<file path="config.mk">
export PLATFORM = ihp-sg13g2
export DESIGN_NAME = plab3_mem_ns_mem_guard
export DESIGN_NICKNAME = d
export VERILOG_FILES = /design/src/rtl/plab3_mem_ns_pkg.sv /design/src/rtl/plab3_mem_ns_region_check.sv /design/src/rtl/plab3_mem_ns_mem_guard.sv
export SDC_FILE = /design/constraint.sdc
export NUM_CORES = 1
export LEC_CHECK = 0
export ABC_AREA = 1
export BUFFER_PORTS_ARGS = -buffer_cell sg13g2_buf_2
export CORE_MARGIN = 20
export CORE_UTILIZATION = 35
export DETAILED_ROUTE_END_ITERATION = 6
export PLACE_DENSITY_LB_ADDON = 0.25
export SLEW_MARGIN = 10
export SYNTH_ARGS = -nofsm -noshare
export SYNTH_HDL_FRONTEND = slang
export SYNTH_SLANG_ARGS = --single-unit
</file>
<file path="constraint.sdc">
create_clock -name clk -period 11.74 [get_ports clk]
set_input_delay 1.174 -clock clk [delete_from_list [all_inputs] [get_ports clk]]
set_output_delay 1.174 -clock clk [all_outputs]
set_load 0.01 [all_outputs]
</file>
<file path="src/rtl/plab3_mem_ns_pkg.sv">
// Shared encodings for the NS-bit memory guard: FSM states, domain values and
// field widths of the cacheline memory messages.
package plab3_mem_ns_pkg;

  typedef enum logic [2:0] {
    StIdle = 3'd0,
    StFwd  = 3'd1,
    StWait = 3'd2,
    StDeny = 3'd3,
    StResp = 3'd4
  } state_e;

  localparam logic DOM_SEC = 1'b0;
  localparam logic DOM_NS  = 1'b1;

  localparam int unsigned ViolCountNbits = 16;

  // Message layout, MSB first. Request: type | opaque | addr | len | data.
  // Response: type | opaque | test | len | data.
  localparam int unsigned MemTypeNbits = 3;
  localparam int unsigned MemTestNbits = 2;

endpackage

</file>
<file path="src/rtl/plab3_mem_ns_region_check.sv">
// Combinational secure-region test: denies non-secure accesses that fall inside
// [p_sec_base, p_sec_limit).
module plab3_mem_ns_region_check
  import plab3_mem_ns_pkg::*;
#(
  parameter int unsigned    abw         = 32,
  parameter logic [abw-1:0] p_sec_base  = 32'h0000_0000,
  parameter logic [abw-1:0] p_sec_limit = 32'h0000_1000
) (
  input  logic [abw-1:0] addr,
  input  logic           domain,
  output logic           deny
);

  // base <= addr < limit folded into one unsigned compare on the modular offset
  localparam logic [abw-1:0] Span = p_sec_limit - p_sec_base;

  logic [abw-1:0] offset;
  logic           hit;

  assign offset = addr - p_sec_base;
  assign hit    = offset < Span;
  assign deny   = hit && (domain == DOM_NS);

endmodule

</file>
<file path="src/rtl/plab3_mem_ns_mem_guard.sv">
// NS-bit guard between the blocking cache refill/evict port and main memory.
// One transaction in flight; denied requests are answered locally with zero data.
module plab3_mem_ns_mem_guard
  import plab3_mem_ns_pkg::*;
#(
  parameter int unsigned    p_opaque_nbits = 8,
  parameter int unsigned    abw            = 32,
  parameter int unsigned    clw            = 128,
  parameter logic [abw-1:0] p_sec_base     = 32'h0000_0000,
  parameter logic [abw-1:0] p_sec_limit    = 32'h0000_1000
) (
  input  logic clk,
  input  logic reset,

  input  logic memreq_val,
  output logic memreq_rdy,
  input  logic memreq_domain,
  input  logic [MemTypeNbits+p_opaque_nbits+abw+$clog2(clw/8)+clw-1:0] memreq_msg,

  output logic memresp_val,
  input  logic memresp_rdy,
  output logic memresp_domain,
  output logic [MemTypeNbits+p_opaque_nbits+MemTestNbits+$clog2(clw/8)+clw-1:0] memresp_msg,

  output logic mem_memreq_val,
  input  logic mem_memreq_rdy,
  output logic [MemTypeNbits+p_opaque_nbits+abw+$clog2(clw/8)+clw-1:0] mem_memreq_msg,

  input  logic mem_memresp_val,
  output logic mem_memresp_rdy,
  input  logic [MemTypeNbits+p_opaque_nbits+MemTestNbits+$clog2(clw/8)+clw-1:0] mem_memresp_msg,

  output logic                      violation,
  output logic [ViolCountNbits-1:0] violation_count
);

  localparam int unsigned LenNbits  = $clog2(clw / 8);
  localparam int unsigned ReqNbits  = MemTypeNbits + p_opaque_nbits + abw + LenNbits + clw;
  localparam int unsigned RespNbits = MemTypeNbits + p_opaque_nbits + MemTestNbits + LenNbits
                                      + clw;

  state_e                    state_q, state_d;
  logic [ReqNbits-1:0]       req_q;
  logic                      dom_q;
  logic [RespNbits-1:0]      resp_q, resp_d;
  logic [ViolCountNbits-1:0] count_q, count_d;
  logic                      req_en, resp_en;
  logic                      deny;

  logic [abw-1:0]            in_addr;
  logic [MemTypeNbits-1:0]   lat_type;
  logic [p_opaque_nbits-1:0] lat_opaque;
  logic [RespNbits-1:0]      deny_resp;

  assign in_addr    = memreq_msg[LenNbits+clw +: abw];
  assign lat_type   = req_q[ReqNbits-1 -: MemTypeNbits];
  assign lat_opaque = req_q[ReqNbits-MemTypeNbits-1 -: p_opaque_nbits];
  // Denied reads and dropped writes both answer with test=0, len=0, data=0
  assign deny_resp  = {lat_type, lat_opaque, {(MemTestNbits + LenNbits + clw){1'b0}}};

  // The decision is taken on the cycle the request is latched
  plab3_mem_ns_region_check #(
    .abw         (abw),
    .p_sec_base  (p_sec_base),
    .p_sec_limit (p_sec_limit)
  ) u_region_check (
    .addr   (in_addr),
    .domain (memreq_domain),
    .deny   (deny)
  );

  always_comb begin
    state_d         = state_q;
    memreq_rdy      = 1'b0;
    mem_memreq_val  = 1'b0;
    mem_memresp_rdy = 1'b0;
    memresp_val     = 1'b0;
    violation       = 1'b0;
    req_en          = 1'b0;
    resp_en         = 1'b0;
    resp_d          = mem_memresp_msg;
    count_d         = count_q;
    unique case (state_q)
      StIdle: begin
        memreq_rdy = 1'b1;
        if (memreq_val) begin
          req_en  = 1'b1;
          state_d = deny ? StDeny : StFwd;
        end
      end
      StFwd: begin
        mem_memreq_val = 1'b1;
        if (mem_memreq_rdy) state_d = StWait;
      end
      StWait: begin
        mem_memresp_rdy = 1'b1;
        if (mem_memresp_val) begin
          resp_en = 1'b1;
          state_d = StResp;
        end
      end
      StDeny: begin
        violation = 1'b1;
        resp_en   = 1'b1;
        resp_d    = deny_resp;
        if (count_q != '1) count_d = count_q + ViolCountNbits'(1);
        state_d   = StResp;
      end
      StResp: begin
        memresp_val = 1'b1;
        if (memresp_rdy) state_d = StIdle;
      end
      default: state_d = StIdle;
    endcase
  end

  always_ff @(posedge clk or posedge reset) begin
    if (reset) begin
      state_q <= StIdle;
      req_q   <= '0;
      dom_q   <= DOM_SEC;
      resp_q  <= '0;
      count_q <= '0;
    end else begin
      state_q <= state_d;
      count_q <= count_d;
      if (req_en) begin
        req_q <= memreq_msg;
        dom_q <= memreq_domain;
      end
      if (resp_en) resp_q <= resp_d;
    end
  end

  assign mem_memreq_msg  = req_q;
  assign memresp_msg     = resp_q;
  assign memresp_domain  = dom_q;
  assign violation_count = count_q;

endmodule

</file>
# --- Word level (Yosys, flattened, before mapping) ---
# Index checks and enable logic that the tools add are counted.
# W data, S select, Z words.
totals:
  regBits: 340
  output_inout_bits: 342
  inputBits: 327
op_classes:
  n_addsub: 1
  magnitude_cmp: 1
  muxes: 16
  n_reduce_logical: 4
  eq_ne: 9
op_table:
  columns: ["operator", "n"]
  rows:
  - ["$mux W145", 1]
  - ["$lt A32 B13 Y1 const B", 1]
  - ["$add A16 B1 Y16 const B", 1]
  - ["$ne A16 B16 Y1 const B", 1]
  - ["$pmux W3 S5", 1]
  - ["$mux W3", 4]
  - ["$mux W1", 8]
  - ["$ne A2 B2 Y1 const B", 4]
  - ["$eq A3 B2 Y1 const B", 2]
  - ["$reduce_and A4 Y1", 1]
  - ["$eq A3 B1 Y1 const B", 1]
  - ["$eq A3 B3 Y1 const B", 1]
  - ["$logic_not A3 Y1", 1]
  - ["$mux W2", 1]
  - ["$pmux W1 S2", 1]
  - ["$reduce_and A2 Y1", 1]
  - ["$logic_and A1 B1 Y1", 1]

# --- Logic depth before layout (Yosys ltp) ---
# Gate-level depths: netlist (run 1).
depth:
  word_depth: 5
  ltp_mapped: 11
  ltp_nobuf: 10

# --- By module ---
# From an unflattened synthesis (run 1), not the netlist that was laid out.
hier_totals:
  hier_cells: 1171
  hier_area_um2: 25096.8
modules_own_cells:
  columns: ["module", "seq_area_each_um2", "cells_per_inst", "instances", "area_per_inst_um2"]
  rows:
  - ["plab3_mem_ns_mem_guard", 16656.2, 1147, 1, 24868.2]
  - ["plab3_mem_ns_region_check", 0.0, 24, 1, 228.6]

# --- Worst setup path before layout (run 1) ---
# Ideal clock, no wire load.
synth_timing:
  path_kind: "input port to flip-flop"
  startpoint: "input mem_memreq_rdy"
  endpoint: "register resp_q[122] (netlist: memresp_msg[122])"
  setup_time_ps: 130
  arrival_time_ps: 2013
  required_ps: 11610
  path_slack_ps: 9597
  path_stages: 8
  cell_sequence: "nand2b_1 -> nand4_1 -> nor2_1 -> buf_1 -> buf_1 -> buf_1 -> nand3_1 -> o21ai_1"
synth_lines:
  columns: ["item", "line_no", "text"]
  rows:
  - ["start: declaration", "plab3_mem_ns_mem_guard.sv:26", "input logic mem_memreq_rdy,"]
  - ["end signal: assignment", "plab3_mem_ns_mem_guard.sv:131", "if (resp_en) resp_q <= resp_d;"]
  - ["end: declaration", "plab3_mem_ns_mem_guard.sv:45", "logic [RespNbits-1:0] resp_q, resp_d;"]

# --- Worst setup path in the final report (run 1) ---
layout_timing:
  startpoint: "input mem_memresp_val"
  endpoint: "register resp_q[32] (netlist: memresp_msg[32])"
layout_via:
  elab_chain_cells: 2
layout_rtl:
  columns: ["item", "line_no", "text"]
  rows:
  - ["start: declaration", "plab3_mem_ns_mem_guard.sv:29", "input logic mem_memresp_val,"]
  - ["$mux W1", "plab3_mem_ns_mem_guard.sv:97", "if (mem_memresp_val) begin"]
  - ["$pmux W1 S2", "plab3_mem_ns_mem_guard.sv:83", "unique case (state_q)"]
# No other way between the ends.
# A chain may end at the register's enable or synchronous reset.

==> impl_summary.txt, run 1 <==
----------------------------------------------------
[Outcome]
  Run status ... complete, no violations

[STA]
  Setup_tns ... 0 ps
  Number of max-fanout violations in the final report ... 0
  Share of the cycle needed by the critical path after routing ... 23.9%
  Max Slew Vio Count ... 0
  Final count of hold timing violations ... 0
  Unrepaired setup endpoints after global routing ... no
  Setup violation total in the final timing report ... 0
  Transition at the pin with the smallest max-transition slack ... 377 ps
  Normalized max-slew margin ... 85.0%
  Worst Hold Margin ... slightly below 300 ps
  Crit path time final ... 2810 ps
  Achievable frequency ... 0.356 GHz
  Clock Skews ... approximately 10 ps

[CTS]
  Hold-fix buffers, CTS ... 0
  # resized after CTS ... 0
  Clock transition at the registers of the reported paths ... 30 ps
  TritonCTS clock tree ... built
  Clock buffer count from CTS ... between 50 and 60
  H-tree levels ... 3
  Clock latency at the later pin of the worst-skew pair ... around 340 ps
  Post CTS Setup Buffer Count ... 0
  Number of buffers between clock root and the deepest sink ... 3
  Root Buffer Master ... buf_8
  Number of sinks driven by the clock tree ... 340

[Critical path]
  RR Startpoint ... state_q[2]
  Kind of start point of the critical path ... input port
  CP Capture Type ... flip-flop
  Worst Path Required ... 11940 ps
  Critical path data arrival time ... ~3000 ps
  Crit path max fanout ... 8
  Worst R2R Setup Slack ... 9420 ps
  Worst Reg-to-Reg Cells ... 11
  R2r endpoint ... mem_memreq_msg[54]
  Crit path kind ... input port to flip-flop

[Synthesis]
  Largest area contributor in the synthesized netlist ... dfrbpq_1
  Cell area after technology mapping ... 25100 um^2
  Share of synthesized area occupied by flip-flops and latches ... 66.4%
  Portion of synthesized cell area occupied by the leading cell type ... 66.4%
  Most instantiated library cell after synthesis ... dfrbpq_1
  Top post-synthesis cells by count ... 340 x dfrbpq_1, 175 x o21ai_1, 166 x nand3_1
  Number of nets produced by synthesis ... roughly 1500
  Number of synthesis warnings ... 1
  Average footprint of a synthesized cell ... 21.1 um^2
  Synthesized flop and latch total ... 340
  Main flop type after synthesis ... dfrbpq_1
  Dominant cells by area after synthesis ... dfrbpq_1 66%, mux2_1 12%, o21ai_1 6.3%
  Number of instances in the synthesized netlist ... 1187
  Cell variety after synth ... 23

[Floorplan]
  # IOs ... 669
  Effective utilization at floorplan ... 35.5%
  Die boundary width ... 308 um
  Site Rows ... 70
  Tap cell count ... 0
  Floorplan Core Area ... roughly 70000 um^2
  Floorplan die height ... approximately 300 um
  Total die area ... 94700 um^2

[Final layout]
  Area Overhead vs Synth ... 36.0%
  Number of nets in the final layout ... 2321
  Number of fillers in the final layout ... 4041
  Share of post-route cells with drive strength above 1 ... a little over a third
  Total inserted antenna cells ... 0

[Global route]
  Overall track demand over capacity in global routing ... 9.48%
  Most congested layer reported by global routing ... Metal2
  Metal3 global-route usage ... 18.2%
  Maximum number of pins on one net before global-route repair ... 9
  GR Util Metal4 ... 0.0407%
  Antenna violations before repair ... 0
  Wire length of the first global-routing pass ... ~100 mm
  Via count of the first global-routing pass ... 12480
  Total overflow reported by the global router ... 0
  Metal2 capacity usage during global routing ... 19.8%

[Power and ir drop]
  LEAKAGE ... 2.54 uW
  Power density over the cells ... 139 nW/um^2
  Largest vdd supply drop ... around 0.0018 V

[Placed design]
  PortBufs ... ~670
  Gpl congestion ... 0.651
  Final HPWL from detailed placement ... 60.2 mm

[Route]
  Overall via count from detail_route ... approximately 11000
  Post-Route WL ... 71.5 mm
  Metal4 Routed Length ... 475 um
  DRC violations left ... 0
  Number of DRC violations after detailed-routing iteration 0 ... ~350
  Number of vias per cell ... 5.55
  Post-DR wirelength/cell ... 35.8 um
  Initial DRT Pass Iterations ... 4
  Post-detailed-route count of antenna-violating nets ... 0
  Detailed-routing wirelength on Metal2 ... 32.7 mm
  Routed wl Metal3 ... approximately 38 mm

[Worst hold path]
  Worst Hold Launch ... memresp_msg[142]
  Hold path endpoint ... memresp_msg[142]
  Number of instances on the worst hold path ... 2
  Min-delay worst type ... flip-flop to flip-flop

[Run]
  Total of max-cap violations ... 0

----------------------------------------------------
-- cell families after synthesis --
| group | count (synthesis) | synth area share (%) |
|---|---|---|
| xor gates and xnor gates | 8 | 0.463 |
| DFF | 340 | 66.4 |
| buffers and inverters | 241 | 5.98 |
| AOI/OAI and AO/OA | 179 | 6.47 |
| and+or+nand+nor | 258 | 9.03 |
| muxes | 161 | 11.6 |
-- layout make-up --
| class | count | area [um^2] | area share [%] |
|---|---|---|---|
| clock buffer | 57 | 2390 | 7.01 |
| clock inverter | 1 | 10.9 | 0.0319 |
| timing repair buffer | 829 | 7230 | 21.2 |
| inverter | 165 | 898 | 2.63 |
| sequential | 340 | 16700 | 48.8 |
| multi-input combinational | 606 | 6930 | 20.3 |
-- per-layer routing --
layer   vias up  share of wire [%]
Metal5        -             0.0084
Metal1     5854                  -
Metal3       93                 54
Metal2     5131                 46
Metal4        2               0.66
-- stage by stage --
| stage | std cells | utilization, % | setup slack, ps | cell area, um^2 | total power (uW) |
|---|---|---|---|---|---|
| floorplan | 1187 | - | 4630 | 25100 | 3130 |
| CTS | 1998 | 48.2 | 8860 | 34100 | 4780 |
| global placement | 1940 | 44.8 | 8580 | 31700 | 3770 |
| detailed placement | 1940 | 44.8 | 8510 | 31700 | 3780 |
| finish | 1998 | 48.2 | 8930 | 34100 | 4750 |
| global route | 1998 | 48.2 | 8640 | 34100 | 4950 |
-- how the worst max path moves through the flow --
| stage | from | slack [ps] | depth (start not counted) | to |
|---|---|---|---|---|
| global placement | mem_memreq_rdy | 8580 | 12 | memresp_msg[34] |
| CTS | mem_memresp_val | 8860 | 12 | memresp_msg[123] |
| global route | mem_memresp_val | 8640 | 12 | memresp_msg[32] |
| floorplan | reset | 4630 | 1 | mem_memreq_msg[0] |
| detailed placement | mem_memresp_val | 8510 | 12 | memresp_msg[7] |
| finish | mem_memresp_val | 8930 | 12 | memresp_msg[32] |
-- power by group --
group	internal, uW	total (uW)	switching (uW)
Clock	648	989	340
Sequential	2310	2510	205
Combinational	618	1250	627
-- state kept, by name (all words and copies together), names as in the netlist --
name             count
memresp_domain       1
mem_memreq_msg     175
memresp_msg        145
violation_count     16
state_q              3
-- placed cells by master (no fill, tap or decap) --
| cell type | netlist | final |
|---|---|---|
| inv_4 | 0 | 1 |
| nand2_1 | 45 | 45 |
| nor4_1 | 2 | 2 |
| nand4_1 | 7 | 7 |
| mux2_1 | 161 | 161 |
| and2_1 | 1 | 1 |
| nand2b_1 | 3 | 3 |
| xor2_1 | 3 | 3 |
| buf_2 | 1 | 668 |
| nor2_2 | 1 | 1 |
| buf_16 | 0 | 48 |
| nor3_1 | 1 | 1 |
| o21ai_1 | 175 | 175 |
| nand3_1 | 166 | 166 |
| nor3_2 | 3 | 3 |
| nor2b_1 | 6 | 6 |
| dfrbpq_1 | 340 | 340 |
| buf_8 | 2 | 9 |
| a21oi_1 | 4 | 4 |
| nor2_1 | 21 | 21 |
| nand2_2 | 2 | 2 |
| buf_1 | 71 | 161 |
| inv_1 | 165 | 165 |
| xnor2_1 | 5 | 5 |
-- worst max-delay path, cell delays in order --
cell and delay, ps:
buf_2 50, nand2b_1 90, nand4_1 230, nor2_1 160, buf_1 250, buf_1 170
buf_1 170, buf_1 190, buf_1 180, buf_1 180, nand3_1 100, o21ai_1 60
(Power assumes the default switching activity.)
==> inputs of run 2 (changes only) <==
- clock period: 11.74 -> 2.7 ns (I/O delays scaled with it)
==> run 2 against run 1 <==
Setup slack worse by 8400 ps. First-iteration DRC count is 0.85% lower. Via count is 0.53% higher. Largest power group unchanged. Largest cell class unchanged. Sequential power grew to 4.3 times the previous value. Sequential cell count stayed put. Global-route usage is 0.32 points lower. Count of clock-buffer cells in the layout stayed put.
==> impl_summary.txt, run 2 (synthesis results as in run 1) <==
----------------------------------------------------
[CTS]
  Post CTS Setup Buffer Count ... 0 (unchanged)
  Number of sinks driven by the clock tree ... 340 (unchanged)
  Clock transition at the registers of the reported paths ... 30 ps (about the same)
  Clock latency at the later pin of the worst-skew pair ... 340 ps (about the same)
  Clock buffer count from CTS ... 52 (unchanged)
  H-tree levels ... 3 (unchanged)
  Hold-fix buffers, CTS ... 0 (unchanged)
  Root Buffer Master ... buf_8
  TritonCTS clock tree ... built
  Number of buffers between clock root and the deepest sink ... 3 (unchanged)
  # resized after CTS ... 0 (unchanged)

[Route]
  Post-DR wirelength/cell ... 34.4 um (-3.9%)
  Post-detailed-route count of antenna-violating nets ... 0 (unchanged)
  Overall via count from detail_route ... 11139 (+0.53%)
  Routed wl Metal3 ... 36.3 mm (-5.1%)
  Metal4 Routed Length ... 408 um (-14%)
  Number of DRC violations after detailed-routing iteration 0 ... 348 (-0.85%)
  Post-Route WL ... 69.2 mm (-3.2%)
  Number of vias per cell ... 5.53 (-0.27%)
  Initial DRT Pass Iterations ... 4 (unchanged)
  DRC violations left ... 0 (unchanged)
  Detailed-routing wirelength on Metal2 ... 32.5 mm (-0.69%)

[Final layout]
  Non-filler cells, final ... 2014 (+0.80%)
  Total inserted antenna cells ... 0 (unchanged)
  Leading cell types in the layout, fill and taps excluded ... 675 x buf_2, 340 x dfrbpq_1, 175 x o21ai_1, 168 x buf_1, 166 x nand3_1
  Number of nets in the final layout ... 2337 (+0.69%)
  Post-Route Utilization ... 48.4% (+0.22 points)
  Largest register FFs ... 175 (unchanged)
  Share of post-route cells with drive strength above 1 ... 36.8% (+0.21 points)
  Most common cell after layout, fill and taps aside ... buf_2
  Area Overhead vs Synth ... 36.6%

[Placed design]
  Worst-case setup slack after placement ... 599 ps (-7910 ps)
  Final HPWL from detailed placement ... 58.3 mm (-3.3%)
  Gpl congestion ... 0.637 (-2.2%)
  Placed Instances ... 1956 (+0.82%)
  PortBufs ... 668 (unchanged)

[Power and ir drop]
  Largest vdd supply drop ... 0.00706 V (+300%)
  Combinational group share of total power ... 26.5% (+0.3 points)
  Register share of total power ... 52.7% (-0.2 points)
  Part of the total power dissipated in the clock network ... 20.8% (about the same)
  Power density over the cells ... 601 nW/um^2 (+330%)
  LEAKAGE ... 2.53 uW (-0.23%)
  Design internal power ... 15600 uW (+340%)
  Switching power ... 5030 uW (+330%)
  Overall Power ... 20600 uW (+330%)
  Net switching share of the total power ... 24.4% (-0.27 points)

[STA]
  Achievable frequency ... 0.471 GHz
  Number of max-fanout violations in the final report ... 0 (unchanged)
  Clock Skews ... 6.98 ps (-2.75 ps)
  Normalized max-slew margin ... 88.5% (+3.5 points)
  Max Slew Vio Count ... 0 (unchanged)
  Transition at the pin with the smallest max-transition slack ... 289 ps (-88.8 ps)
  Final count of hold timing violations ... 0 (unchanged)
  Setup_tns ... 0 ps (unchanged)
  Setup violation total in the final timing report ... 0 (unchanged)
  Share of the cycle needed by the critical path after routing ... ~79%
  Final worst setup slack ... 576 ps (-8360 ps)
  Crit path time final ... 2120 ps
  Unrepaired setup endpoints after global routing ... no

[Floorplan]
  # IOs ... 669 (unchanged)
  Effective utilization at floorplan ... 35.5% (unchanged)
  Site Rows ... 70 (unchanged)
  Total die area ... 94700 um^2 (unchanged)
  Floorplan Core Area ... 70700 um^2 (unchanged)
  Floorplan die height ... 308 um (unchanged)
  Tap cell count ... 0 (unchanged)
  Die boundary width ... 308 um (unchanged)

[Global route]
  Overall track demand over capacity in global routing ... 9.16% (-0.32 points)
  Via count of the first global-routing pass ... 12530 (+0.40%)
  Maximum number of pins on one net before global-route repair ... 9 (unchanged)
  Total overflow reported by the global router ... 0 (unchanged)
  Antenna violations before repair ... 0 (unchanged)
  Wire length of the first global-routing pass ... 97.3 mm (-2.5%)

[Critical path]
  Critical path data arrival time ... 2340 ps (-660 ps)
  Worst Path Required ... 2910 ps (-9030 ps)
  Crit path max fanout ... 8 (unchanged)
  CP Capture Type ... flip-flop
  Kind of start point of the critical path ... flip-flop
  Crit path kind ... flip-flop to flip-flop
  Worst R2R Setup Slack ... 580 ps (-8840 ps)

[Run]
  Total of max-cap violations ... 0 (unchanged)

[Outcome]
  Run status ... complete, no violations

[Worst hold path]
  Min-delay worst type ... input port to flip-flop

----------------------------------------------------
run 2: cell types whose count changed in the layout (fill, tap and decap cells not counted):
cell | previous run | this run
buf_8 | 9 | 10
buf_1 | 161 | 168
buf_4 | 0 | 1
inv_1 | 165 | 164
inv_4 | 1 | 2
buf_2 | 668 | 675
run 2: cell type report:
class	count	area, um^2
clock buffer	57	2390
clock inverter	1	10.9
timing repair buffer	845	7380
sequential	340	16700
inverter	165	904
fill	4034	36500
multi-input combinational	606	6930
run 2: power groups by stage:
| stage | combinational (uW) | clock [uW] | sequential (uW) |
|---|---|---|---|
| finish | 5460 | 4280 | 10900 |
| global route | 5950 | 4490 | 11000 |
| CTS | 5530 | 4330 | 10900 |
| detailed placement | 5530 | 0 | 10900 |
| global placement | 5480 | 0 | 10900 |
| floorplan | 2270 | 0 | 11200 |
run 2: critical path: stages (launching register included):
cell and delay [ps]:
dfrbpq_1 240, nand2_2 100, nor3_2 160, nand4_1 230
nor3_2 200, nand4_1 300, nor3_2 170, nand3_1 280
buf_1 210, nand3_1 60, nand2_1 60
run 2: routing by layer:
metal   up-vias  track usage [%]  share of wire, %
Metal4        0                0              0.59
Metal2     5176             19.5                47
Metal1     5893                -                 -
Metal5        -                0                 0
Metal3       70             17.3                53
run 2: stage by stage:
stage | hold slack (ps) | cell area (um^2)
3_3_place_gp | 280 | 31900
6_report | 102 | 34300
4_1_cts | 60.9 | 34300
2_1_floorplan | 293 | 25100
3_5_place_dp | 281 | 31900
5_1_grt | 54.9 | 34300
run 2: worst paths after layout:
kind,start,to,cells past startpoint
min reg2reg,mem_memreq_msg[146],mem_memreq_msg[146],2
min in group asynchronous,reset,memresp_msg[121],3
min,mem_memresp_msg[13],memresp_msg[13],3
max,violation_count[0],violation_count[5],10
max in group asynchronous,reset,violation_count[6],6
max reg2reg,violation_count[0],violation_count[5],10
==> inputs of run 3 (changes only) <==
- clock period: 2.7 -> 2.18 ns (I/O delays scaled with it)
==> run 3 against run 2 <==
Final area increased by 0.86%. Critical path depth up 1. Total power up 25%. Count of clock-buffer cells in the layout is the same. Register-to-register slack worse by 300 ps. Largest cell class unchanged. Clock power grew 24%. Sequential cell count unchanged. Non-clock buffer count increased by 19. Die area stayed put. Hold slack lost 53 ps. Global-route usage grew 0.13 points. Highest routed layer is now Metal5. Via count up 1.3%.
==> impl_summary.txt, run 3 (synthesis results as in run 1) <==
----------------------------------------------------
[Final layout]
  Leading cell types in the layout, fill and taps excluded ... 681 x buf_2, 340 x dfrbpq_1, 175 x o21ai_1, 169 x buf_1, 166 x nand3_1
  Area Overhead vs Synth ... 37.8%
  Most common cell after layout, fill and taps aside ... buf_2
  Post-Route Utilization ... 48.9% (+0.42 points)
  Non-filler cells, final ... 2033 (+0.94%)
  Total inserted antenna cells ... 0 (unchanged)
  Share of post-route cells with drive strength above 1 ... 37.2% (+0.39 points)
  Largest register FFs ... 175 (unchanged)
  Number of nets in the final layout ... 2356 (+0.81%)

[Route]
  Post-DR wirelength/cell ... 34.6 um (+0.56%)
  DRC violations left ... 0 (unchanged)
  Number of DRC violations after detailed-routing iteration 0 ... 361 (+3.7%)
  Overall via count from detail_route ... 11286 (+1.3%)
  Post-Route WL ... 70.3 mm (+1.5%)
  Number of vias per cell ... 5.55 (+0.37%)
  Post-detailed-route count of antenna-violating nets ... 0 (unchanged)
  Initial DRT Pass Iterations ... 4 (unchanged)

[Power and ir drop]
  Net switching share of the total power ... 24.6% (+0.14 points)
  Combinational group share of total power ... 26.9% (+0.4 points)
  Largest vdd supply drop ... 0.0155 V (+120%)
  LEAKAGE ... 2.52 uW (-0.62%)
  Part of the total power dissipated in the clock network ... 20.7% (about the same)
  Power density over the cells ... 743 nW/um^2 (+24%)
  Switching power ... 6300 uW (+25%)
  Design internal power ... 19400 uW (+24%)
  Register share of total power ... 52.4% (-0.3 points)

[Global route]
  Total overflow reported by the global router ... 0 (unchanged)
  Wire length of the first global-routing pass ... 98.3 mm (+1.1%)
  Overall track demand over capacity in global routing ... 9.30% (+0.13 points)
  Antenna violations before repair ... 0 (unchanged)
  Via count of the first global-routing pass ... 12581 (+0.41%)
  Maximum number of pins on one net before global-route repair ... 9 (unchanged)

[Floorplan]
  Die boundary width ... 308 um (unchanged)
  # IOs ... 669 (unchanged)
  Effective utilization at floorplan ... 35.5% (unchanged)
  Total die area ... 94700 um^2 (unchanged)
  Tap cell count ... 0 (unchanged)
  Floorplan Core Area ... 70700 um^2 (unchanged)
  Site Rows ... 70 (unchanged)
  Floorplan die height ... 308 um (unchanged)

[STA]
  Final worst setup slack ... 276 ps (-299 ps)
  Crit path time final ... 1900 ps (-221 ps)
  Max Slew Vio Count ... 0 (unchanged)
  Transition at the pin with the smallest max-transition slack ... 281 ps (-7.36 ps)
  Normalized max-slew margin ... 88.8% (+0.29 points)
  Achievable frequency ... 0.525 GHz (+12%)
  Number of max-fanout violations in the final report ... 0 (unchanged)
  Unrepaired setup endpoints after global routing ... no
  Clock Skews ... 11.2 ps (+4.17 ps)
  Setup violation total in the final timing report ... 0 (unchanged)
  Share of the cycle needed by the critical path after routing ... 87.3% (+8.6 points)
  Setup_tns ... 0 ps (unchanged)
  Final count of hold timing violations ... 0 (unchanged)

[Placed design]
  Placed Instances ... 1971 (+0.77%)
  Gpl congestion ... 0.637 (about the same)
  PortBufs ... 668 (unchanged)
  Worst-case setup slack after placement ... 189 ps (-411 ps)
  Final HPWL from detailed placement ... 58.9 mm (+0.98%)

[Critical path]
  Crit path kind ... flip-flop to flip-flop
  CP Capture Type ... flip-flop
  Worst Path Required ... 2390 ps (-520 ps)
  Worst Reg-to-Reg Cells ... 11 (+1)
  RR Startpoint ... violation_count[1]
  Kind of start point of the critical path ... flip-flop
  Critical path data arrival time ... 2120 ps (-220 ps)
  R2r endpoint ... violation_count[9]
  Worst R2R Setup Slack ... 280 ps (-300 ps)
  Crit path max fanout ... 8 (unchanged)

[Worst hold path]
  Worst Hold Launch ... mem_memresp_msg[125]
  Hold path endpoint ... memresp_msg[125]
  Number of instances on the worst hold path ... 3 (unchanged)
  Min-delay worst type ... input port to flip-flop

[CTS]
  H-tree levels ... 3 (unchanged)
  Number of buffers between clock root and the deepest sink ... 3 (unchanged)
  Clock buffer count from CTS ... 52 (unchanged)
  Root Buffer Master ... buf_8
  Clock latency at the later pin of the worst-skew pair ... 340 ps (about the same)
  Number of sinks driven by the clock tree ... 340 (unchanged)
  Clock transition at the registers of the reported paths ... 30 ps (about the same)
  TritonCTS clock tree ... built

[Run]
  Total of max-cap violations ... 0 (unchanged)

[Outcome]
  Run status ... complete, no violations

----------------------------------------------------
## run 3: changes by cell type in the layout (fill, tap and decap cells not counted)
cell and delta:
buf_1 +1, buf_2 +6, buf_4 +3, buf_8 +6, dlygate4sd3_1 +3
## run 3: through the flow
step / power, uW / hold WS (ps) / cell area [um^2]
2_1_floorplan: 16700 / 293 / 25100
3_3_place_gp: 20400 / 278 / 32100
3_5_place_dp: 20500 / 280 / 32100
4_1_cts: 25800 / 4.22 / 34500
5_1_grt: 26800 / 0.237 / 34600
6_report: 25700 / 49.2 / 34600
## run 3: worst max-delay path, cell delays in order (launching register included)
cell,delay (ps)
dfrbpq_1,220
nand2_2,110
nor3_2,100
nand4_1,210
nor3_2,200
nand4_1,160
buf_4,110
nor3_2,90
nand3_1,240
buf_1,200
nand3_1,60
nand2_1,70
## run 3: how the worst max path moves through the flow
stage | from | to | slack [ps] | cells past startpoint
floorplan | reset | mem_memreq_msg[0] | 280 | 1
global placement | violation_count[0] | violation_count[4] | 280 | 10
detailed placement | violation_count[1] | violation_count[7] | 190 | 10
CTS | violation_count[1] | violation_count[9] | 160 | 10
global route | violation_count[0] | violation_count[9] | 50 | 11
finish | violation_count[1] | violation_count[9] | 280 | 11
## run 3: routing by layer
layer   up-vias  wire, um  GRT usage (%)
Metal1     5930         -              -
Metal2     5255     33100           19.9
Metal3       97     36700           17.4
Metal4        4       445              0
Metal5        -        12              0
## run 3: final cells by class
class,count,area [um^2]
Timing Repair Buffer,864,7680
Fill cell,4042,36200
Inverter,165,904
Sequential cell,340,16700
Clock buffer,57,2390
Clock inverter,1,10.9
Multi-Input combinational cell,606,6930
## run 3: power groups by stage
stage                     sequential (uW)  clock, uW  combinational, uW
after global placement              13500          0               6890
after global routing                13700       5600               7500
after CTS                           13500       5380               6970
after floorplan                     13800          0               2810
after detailed placement            13500          0               6960
final                               13400       5320               6910
## run 3: repair_timing
item	4_1_cts	5_1_grt
setup endpoints to repair	0	8
endpoints found under the hold margin	0	3
hold buffers	0	3
setup buffers	0	1
gates resized for setup	0	0
